$ cat src/rtl/pipe_reg_chain.sv
// pipe_reg_chain: a chain of DEPTH elastic register stages, each WIDTH bits,
// with valid/ready handshakes on both ends.
// Empty stages are filled as data advances, so bubbles collapse even while the
// output is stalled. A synchronous flush clears every stage.
// Optional feature macro: PIPE_REG_CHAIN_OCC_EN adds an occupancy output
// (popcount of the per-stage valid bits).
module pipe_reg_chain #(
   parameter int WIDTH = 32,
   parameter int DEPTH = 3
) (
   input  logic             clk,
   input  logic             reset,
   input  logic             flush,
   input  logic             in_valid,
   output logic             in_ready,
   input  logic [WIDTH-1:0] in_data,
   output logic             out_valid,
   input  logic             out_ready,
   output logic [WIDTH-1:0] out_data
`ifdef PIPE_REG_CHAIN_OCC_EN
   ,
   output logic [$clog2(DEPTH+1)-1:0] occupancy
`endif
);

   logic [DEPTH-1:0] valid;
   logic [WIDTH-1:0] data [DEPTH];

   logic [DEPTH-1:0] rdy;
   logic [DEPTH-1:0] src_valid;
   logic [WIDTH-1:0] src_data [DEPTH];

   // Ready ripples back from the output: a stage can take new data if it is
   // empty or if everything downstream of it is moving this cycle.
   always_comb begin
      rdy = '0;
      rdy[DEPTH-1] = !valid[DEPTH-1] | out_ready;
      for (int i = DEPTH - 2; i >= 0; i--) begin
         rdy[i] = !valid[i] | rdy[i+1];
      end
   end

   // Each stage's source is the upstream stage; stage 0 is fed by the input port.
   always_comb begin
      src_valid[0] = in_valid;
      src_data[0]  = in_data;
      for (int i = 1; i < DEPTH; i++) begin
         src_valid[i] = valid[i-1];
         src_data[i]  = data[i-1];
      end
   end

   // Stage registers. Reset clears valid and data. Flush clears only valid, so
   // an input taken on the flush cycle is dropped. Data is written only when
   // the incoming item is valid; otherwise it holds.
   always_ff @(posedge clk) begin
      if (reset) begin
         valid <= '0;
         for (int i = 0; i < DEPTH; i++) begin
            data[i] <= '0;
         end
      end else begin
         for (int i = 0; i < DEPTH; i++) begin
            if (flush) begin
               valid[i] <= 1'b0;
            end else if (rdy[i]) begin
               valid[i] <= src_valid[i];
            end
            if (rdy[i] && src_valid[i]) begin
               data[i] <= src_data[i];
            end
         end
      end
   end

   // Port views of the chain ends.
   always_comb begin
      in_ready  = rdy[0];
      out_valid = valid[DEPTH-1];
      out_data  = data[DEPTH-1];
   end

`ifdef PIPE_REG_CHAIN_OCC_EN
   localparam int OCC_W = $clog2(DEPTH + 1);

   // Number of stages currently holding an item.
   always_comb begin
      occupancy = '0;
      for (int i = 0; i < DEPTH; i++) begin
         occupancy = occupancy + OCC_W'(valid[i]);
      end
   end
`endif

endmodule
$ cat config.mk
export PLATFORM = asap7
export DESIGN_NAME = pipe_reg_chain
export DESIGN_NICKNAME = d
export VERILOG_FILES = /design/src/rtl/pipe_reg_chain.sv
export SDC_FILE = /design/constraint.sdc
export NUM_CORES = 1
export LEC_CHECK = 0
export ABC_CLOCK_PERIOD_IN_PS = 410
export BUFFER_PORTS_ARGS = -buffer_cell BUFx2_ASAP7_75t_R
export CAP_MARGIN = 20
export CORE_ASPECT_RATIO = 0.6
export CORE_MARGIN = 1.5
export CORE_UTILIZATION = 35
export CORNER = WC
export DETAILED_ROUTE_END_ITERATION = 12
export GPL_ROUTABILITY_DRIVEN = 1
export PLACE_DENSITY = 0.61
export SYNTH_ARGS = -nofsm -noshare
export SYNTH_HDL_FRONTEND = slang
export SYNTH_SLANG_ARGS = --single-unit
$ cat constraint.sdc
# times in ps, capacitances in fF
create_clock -name clk -period 410 [get_ports clk]
set_input_delay 41 -clock clk [delete_from_list [all_inputs] [get_ports clk]]
set_output_delay 41 -clock clk [all_outputs]
set_load 10 [all_outputs]
* Yosys cells after proc, flatten, opt, wreduce, memory -nomap -nowiden
Memories as Yosys holds them, arrays and structs flattened.
Cells that the tools add are included.
** Operators by class
- Mux-type cells :: 14
- Bitwise logic cells :: 6
- Reduce and logical (&&, ||, !) cells :: 7
** Operators with widths (count)
- 32-bit 2-to-1 mux :: 3
- 1-bit 2-to-1 mux :: 11
- 1-bit OR :: 6
- 1-bit logical AND :: 3
- 1-bit logical NOT :: 3
- 2-bit OR reduction :: 1
** Word-level totals
- Bits in registers :: 3
- Memory bits (writable) :: 96
- Bits of input ports :: 37
- Output and inout port bits :: 34
- Logic and storage cells :: 31
- Memories :: 1
** Memories
- data :: depth 3, bits a word 32, rd ports 3, clocked after Yosys merged registers in 0, write ports 3, line 27 : logic [WIDTH-1:0] data [DEPTH];

* Logic depth before layout (Yosys ltp)
Gate-level depths: netlist of run 1.
- Depth after elaboration :: 9
- Gate-level depth with buffers :: 6
- Depth with buffers taken out :: 3

* Worst setup path after synthesis of run 1
Ideal clock, no wire load.
- Path type :: reg-to-reg
- Start :: register valid[1]
- End :: memory data[0][10]
- Setup time :: 28.3 ps
- Data arrival time :: 320.6 ps
- Required time :: 381.7 ps
- Path slack :: 61.1 ps
- Stages on the path, launching flop included :: 7
- Buffers on the path :: 3
- Period minus slack after synthesis :: 348.9 ps
- Path through :: DFFHQNx1 > BUFx6f > OR4x1 > BUFx6f > AOI21x1 > BUFx3 > AO22x2
** RTL lines
- from (decl) :: line 26 : logic [DEPTH-1:0] valid;
- from (signal, indexed assignment) :: line 67 : valid[i] <= src_valid[i];
- to (decl) :: line 27

* Worst setup path in the final report of run 1
- Start :: register valid[1]
- End :: output in_ready
** On the way
- Word-level cells in the longest chain between the ends :: 3
** Ends and longest elaborated chain
- 1-bit logical NOT :: line 39 : rdy[i] = !valid[i] | rdy[i+1];
- 1-bit OR (2 in series) :: line 39
- to (decl) :: line 15 : output logic in_ready,
Every way passes these cells.

==> impl_summary.md, run 1 <==
Run status
The run finished with clean final reports.

Setup path
The startpoint identified for the worst register-to-register timing path is valid[0]. Across all register-to-register paths, the minimum setup slack is ~26 ps. The largest fanout of any net on the critical path is 4.

STA puts the critical path data required time at around 370 ps. The slowest stage of the critical path belongs to the cell DFFHQNx2. The signal on the critical path passes through OR4x1 > BUFx2.

Measured in cells, the most critical reg-to-reg path has a length of 3. The kind of start point of the critical path is a flip-flop. The worst register-to-register path ends at data[0][25]. For this run, the slowest stage of the critical path takes 111 ps. The data arrival time of the worst path is 357 ps. The critical path in this run is classified as flip-flop to output port. STA classifies the critical path endpoint as an output port.

Layout
The proportion of layout cells with a drive suffix above 1 is 45.90%. The number of diodes added for antenna fixing is 0. The fill cell instance count of the final layout is roughly 800. The library cell used most frequently in the layout, excluding fill and tap cells, is BUFx2.

The number of non-filler instances in the completed layout is between 500 and 600. Leaving out fill and tap cells, the most frequent cells in the layout are BUFx2 (147), INVx1 (101), DFFHQNx1 (98). At the end of the flow, the number of nets in the layout was between 500 and 600. The layout overhead on the synthesized area is 14.86%.

Synthesis
Synthesis instantiated 18 different standard cells from the library. For this run, the number of Yosys warnings is 1. By area the synthesized netlist is led by DFFHQNx1 (50%), BUFx2 (10%), OAI22x1 (7.8%). The cell count after synthesis is 434. Counting every net in the synthesized netlist gives ~470. After synthesis, flip-flops and latches occupy 50.05% of the total area.

The average cell area after synthesis is 0.1329 sq um. The netlist area before placement is between 50 and 60 sq um. The share of the synthesized area in the top cell type is roughly half. The synthesized design contains between 90 and 100 register bits.

The largest area contributor in the synthesized netlist is DFFHQNx1.

Timing
The worst setup skew after layout is 7.357 ps. For the pin with the worst max-slew slack, the measured transition is about 180 ps. Setup repair after global routing left no endpoint under its margin. The number of slew-limit violations in the final report is 0.

The fmax is between 2000 and 3000 MHz. The worst path meets setup with around 12 ps of slack. The final period utilization is a little under 100%.

Setup violations remaining at the end of the flow were counted as 0. Counting I/O delays and the setup requirement, the final critical path takes 398.3 ps. The total negative slack for setup checks is 0 ps. The worst hold slack across all endpoints is between 15 and 20 ps. The worst pin sits at a relative slew slack of around 43%. The number of hold-slack violations in the final timing report is 0.

Die
The initial utilization of the core area, before any placement, comes to a little over a third. The number of I/O pins is roughly 70. The die is around 13 um tall.

The floorplan core area is around 160 sq um. The die is ~20 um wide. The die area is 253.3 sq um.

The floorplan has 36 rows.

Place
The sum of net half-perimeters after detailed placement is ~770 um. The minimum setup slack after placement is 31.74 ps. During placement, the flow inserted port buffers numbering 70. The final weighted congestion in routability-driven placement is around 0.52. After detailed placement, the design holds a cell count of about 500.

Clocking
CTS built an H-tree with a depth of 3. At the later pin of the worst-skew pair, clock insertion delay measures around 96 ps. The clock root buffer is BUFx4. The number of clock buffers added by TritonCTS is 9. Counting along the longest clock path gives a buffer depth of 2.

TritonCTS built the clock tree. The TritonCTS sink count is 99. The clock transition at the register clock pins on the worst setup and hold paths after CTS is approximately 44 ps.

Power
VDD sags by at most 2.502 mV. Overall power consumption after layout is estimated at 0.0004362 W. The power per unit of standard cell area is ~6600 nW/um^2. In this run the static leakage power is between 800 and 900 nW.

Routing
The number of nets with antenna violations after routing is 0. The first routing iteration left 66 violations. The routed via count is about 3600. Dividing the detail-routed wire length by the instance count gives between 1.5 and 2 um. After detailed routing, the number of remaining DRC violations is 0.

Dividing the detail-routed via count by the number of cells gives roughly 6.2. The routed wire length is 1.111 mm. The first detailed-routing pass took 4 iterations.

Hold path
The source of the worst hold timing path is reset. The hold path depth is 4. The path class of the tightest hold or removal check is input pin to flip-flop. For hold timing, the worst endpoint is valid[0].

Flow run
The max capacitance violation total is 0.

Global route
The total routing resource utilization after global routing is roughly 5.4%. The first global-routing pass estimated roughly 1.7 mm of wire. After global routing the overflow that remains totals 0. The number of global-route vias before repair is about 3400.

The pin count of the biggest net entering global routing is 35.
cell usage after synthesis:
cell / n
OR3x1: 35
AO21x1: 2
OR4x1: 1
NOR3x1: 1
NOR2x1: 2
AO22x2: 30
BUFx6f: 5
AOI21x1: 4
OA211x2: 32
OR2x2: 1
AND3x2: 1
AO22x1: 2
OAI22x1: 31
INVx1: 101
BUFx3: 6
DFFHQNx1: 99
AND3x1: 1
BUFx2: 80
area by class of cell:
| class | instances | area [sq um] | share of cell area, % |
|---|---|---|---|
| sequential | 99 | 28.88 | 43.60 |
| clock inverter | 4 | 0.2916 | 0.4401 |
| multi-input combinational | 143 | 17.32 | 26.14 |
| inverter | 101 | 4.418 | 6.668 |
| clock buffer | 12 | 1.997 | 3.015 |
| timing repair buffer | 153 | 11.24 | 16.97 |
| tap | 72 | 2.100 | 3.169 |
cell families after synthesis:
logic type	share of synthesized area, %
AOI/OAI and AO/OA	23.46
buffers and inverters	19.94
DFF	50.05
and+or+nand+nor	6.547
stage by stage:
stage | util, % | cell area (sq um)
2_1_floorplan | - | 57.68
3_3_place_gp | 36.60 | 58.79
3_5_place_dp | 36.60 | 58.79
4_1_cts | 41.02 | 65.89
5_1_grt | 41.25 | 66.25
6_report | 41.25 | 66.25
worst max-delay path, delay by kind of cell, from the launching register on:
| family | cells | cell delay, ps |
|---|---|---|
| buffers and inverters | 1 | 67 |
| and+or+nand+nor | 1 | 81 |
| DFF | 1 | 111 |
flip-flops by register name, indices dropped and copies added, names as in the netlist:
register and flops:
data 96, valid 3
how the worst max path moves through the flow:
stage,start,to,slack [ps]
2_1_floorplan,valid[1],data[0][10],61
3_3_place_gp,valid[2],data[0][26],38
3_5_place_dp,valid[2],data[0][24],32
4_1_cts,valid[2],in_ready,6
5_1_grt,valid[1],in_ready,3
6_report,valid[1],in_ready,12
routing by layer:
layer / global-route usage [%] / vias up / wire, um
M4: 2.476 / 40 / 95
M2: 13.74 / 1951 / 537
M7: 0 / - / 0
M6: 0 / 0 / 0
M5: 1.666 / 0 / 44
M3: 8.710 / 158 / 434
M1: - / 1495 / -
power breakdown:
part | internal (W) | switching (W)
sequential | 0.000233 | 0.00000463
combinational | 0.0000209 | 0.0000224
clock | 0.0000805 | 0.0000743
total | 0.000334 | 0.000101
timing repair:
item	in CTS	in global routing
setup buffers	0	1
resized for setup	0	0
hold buffers	66	4
setup endpoints to repair	0	1
endpoints found under the hold margin	35	4
Note: power is estimated with default switching activity, not from simulation.
==> inputs of run 2 (changes only) <==
Settings changed: REMOVE_ABC_BUFFERS set to 1.
==> run 2 against run 1 <==
Effect of this change:
- non-clock buffer count shrank 4
- highest routed layer unchanged
- global-route usage is 0.33 points lower
- largest cell class unchanged
- core utilization down 0.54 points
- critical path depth is the same
- clock power fell by 22%
- first-iteration DRC count is 12% higher
- sequential power about the same
- critical path type unchanged
==> impl_summary.md, run 2 (synthesized netlist as in run 1, its figures left out) <==
Routing
In the detailed route, the total length drawn on M4 is ~130 um. Dividing the detail-routed wire length by the instance count gives between 1.5 and 2 um. After detailed routing, the wire length on M2 is between 400 and 500 um.

For this run, design rule violations remaining after detail routing come to 0. The detailed router placed about 3600 vias in this run. The number of iterations in the first detailed-routing pass is 3. The M3 wire length is roughly 390 um. The number of nets with antenna violations after routing is 0.

The number of vias per cell after detailed routing is between 6 and 7. The number of violations reported at the end of detailed-routing iteration 0 is between 70 and 80. The routed wire length is 1.036 mm.

Setup path
Walking the worst path, the cells encountered are OR4x1 > BUFx3. STA classifies the critical path endpoint as an output port. Data on the critical path arrives at its endpoint at 349 ps. The kind of start point of the critical path is a flip-flop. The worst endpoint required time is 369 ps. In this run the worst path has a maximum fanout of 5.

The slowest library cell on the worst path is DFFHQNx1. The delay of the slowest critical-path stage is about 110 ps. The critical path class is flip-flop to output port. Among cell families on the critical path, the largest total delay comes from flip-flops. The number of buffers and inverters on the critical path is 1.

Timing
The headroom to the max-slew limit is between 50% and 60%. The number of hold-slack violations in the final timing report is 0. Setup repair after global routing left no endpoint under its margin. For the final database, setup skew stands at 6.018 ps. Based on the critical path, the design can be clocked at up to roughly 2600 MHz.

The number of slew-limit violations in the final report came to 0. The final period utilization is between 90% and 100%. On the final layout, the worst hold slack is between 6 and 7 ps. Setup violations remaining at the end of the flow were counted as 0. The final critical delay including setup and external delays is a little under 400 ps. The slew at the pin closest to its max-slew limit is roughly 150 ps.

Place
Summed over all nets, the half-perimeter wirelength after detailed placement is roughly 750 um. The number of placed cells counting well taps is 498. Buffers placed on the I/O ports in this run total 70.

The final weighted congestion in routability-driven placement is around 0.53.

Die
The die area is around 250 sq um. The die span in y is roughly 13 um. The die outline width is roughly 20 um. The floorplan has 36 rows. Once the floorplan was initialized, standard cells occupied around 36% of the core. After floorplanning, the core was sized to cover 160.6 sq um. The number of I/O pins is 71.

Global route
The total routing resource utilization after global routing is just over 5%. For this run the aggregate overflow at the end of global routing stands at 0. The pin count of the biggest net entering global routing is 34. The number of global-route vias before repair is ~3300. The wire length of the first global-routing pass is around 1.6 mm.

Clocking
The later pin in the worst-skew pair is clocked with a latency of between 90 and 100 ps. Counting along the longest clock path gives a buffer depth of 2. After clock tree synthesis, the setup repair step added 0 buffers. The H-tree was split into 3 levels. The TritonCTS buffer count is 9. The TritonCTS clock tree is built. The clock root buffer is BUFx4.

The TritonCTS sink count is 99. Clock-pin slew was measured on the worst setup and hold paths at just under 40 ps.

Layout
In the final design database the tool counted 540 nets. The largest registers in the layout are data: 96 flops, valid: 3 flops. The area growth from synthesis to layout is 13.37%. Once layout is complete, the cells apart from fillers number 578.

The flip-flop count of the largest register, all copies and words added is 96. The leading cell type in the layout, fill and taps excluded is BUFx2. Leaving out fill and tap cells, the most frequent cells in the layout are BUFx2 (143), INVx1 (101), DFFHQNx1 (98). The register with the most flip-flops in the final layout is data. In the final layout, the share of cells above drive strength 1 is between 40% and 50%. The number of antenna diodes in the final layout is 0.

Power
The static leakage is around 830 nW. Power spread over the standard cell area amounts to 6148 nW/um^2. The worst-case vdd ir drop is 2.578 mV.

Run status
The flow ran to the end, and the final reports show no timing, DRC or antenna violations.

Flow run
The max capacitance violation total is 0.

Hold path
The path class of the tightest hold or removal check is input pin to flip-flop.
run 2: cell types whose count changed in the layout (fill, tap and decap cells not counted):
cell,previous run,this run
BUFx10,1,2
BUFx2,147,143
BUFx24,2,0
BUFx3,6,5
BUFx4f,0,1
BUFx6f,0,2
INVx3,4,1
run 2: repair_timing:
action | in CTS | in global routing
hold buffers | 58 | 8
gates resized for setup | 0 | 1
endpoints found under the setup margin | 0 | 1
hold endpoints to repair | 35 | 8
run 2: worst paths after layout:
path	startpoint	endpoint	slack, ps	cells after the start
max reg2reg	valid[1]	data[0][84]	36	4
min	in_data[14]	data[0][14]	7	3
min reg2reg	data[0][10]	data[0][42]	72	1
max	valid[2]	in_ready	20	2
run 2: layout make-up:
| class | count | area, sq um |
|---|---|---|
| multi-input cells | 143 | 17.32 |
| repair buffers | 149 | 11.08 |
| fillers | 792 | 95.22 |
| clock buffers | 13 | 1.516 |
| inverters | 101 | 4.418 |
| clock inverters | 1 | 0.07290 |
| well taps | 72 | 2.100 |
| flip-flops and latches | 99 | 28.88 |
run 2: worst min-delay path: stages:
cell and delay, ps:
BUFx2 23, BUFx2 29, AO22x2 32
run 2: metal layers:
metal | global-route usage (%) | vias up | part of all wire [%]
M6 | 0 | 0 | 0
M1 | - | 1485 | -
M4 | 2.492 | 38 | 12
M3 | 7.946 | 189 | 37
M5 | 1.389 | 0 | 3.3
M7 | 0 | - | 0
M2 | 13.14 | 1881 | 47
run 2: power by group:
| part | internal [W] | leakage [nW] | switching [W] |
|---|---|---|---|
| Sequential | 0.000233 | 259 | 0.00000450 |
| Combinational | 0.0000207 | 542 | 0.0000222 |
| Clock | 0.0000531 | 27.2 | 0.0000680 |
run 2: stage by stage:
stage	power (W)	setup WS (ps)	setup TNS, ps	instance area, sq um	utilization [%]
after floorplan	0.0002711	-191.8	-14704	50.59	-
after global placement	0.0002824	42.07	0	58.98	36.72
after detailed placement	0.0002827	38.96	0	58.98	36.72
after CTS	0.0004031	6.677	0	64.79	40.34
after global routing	0.0004128	4.233	0	65.39	40.71
final	0.0004021	19.61	0	65.39	40.71
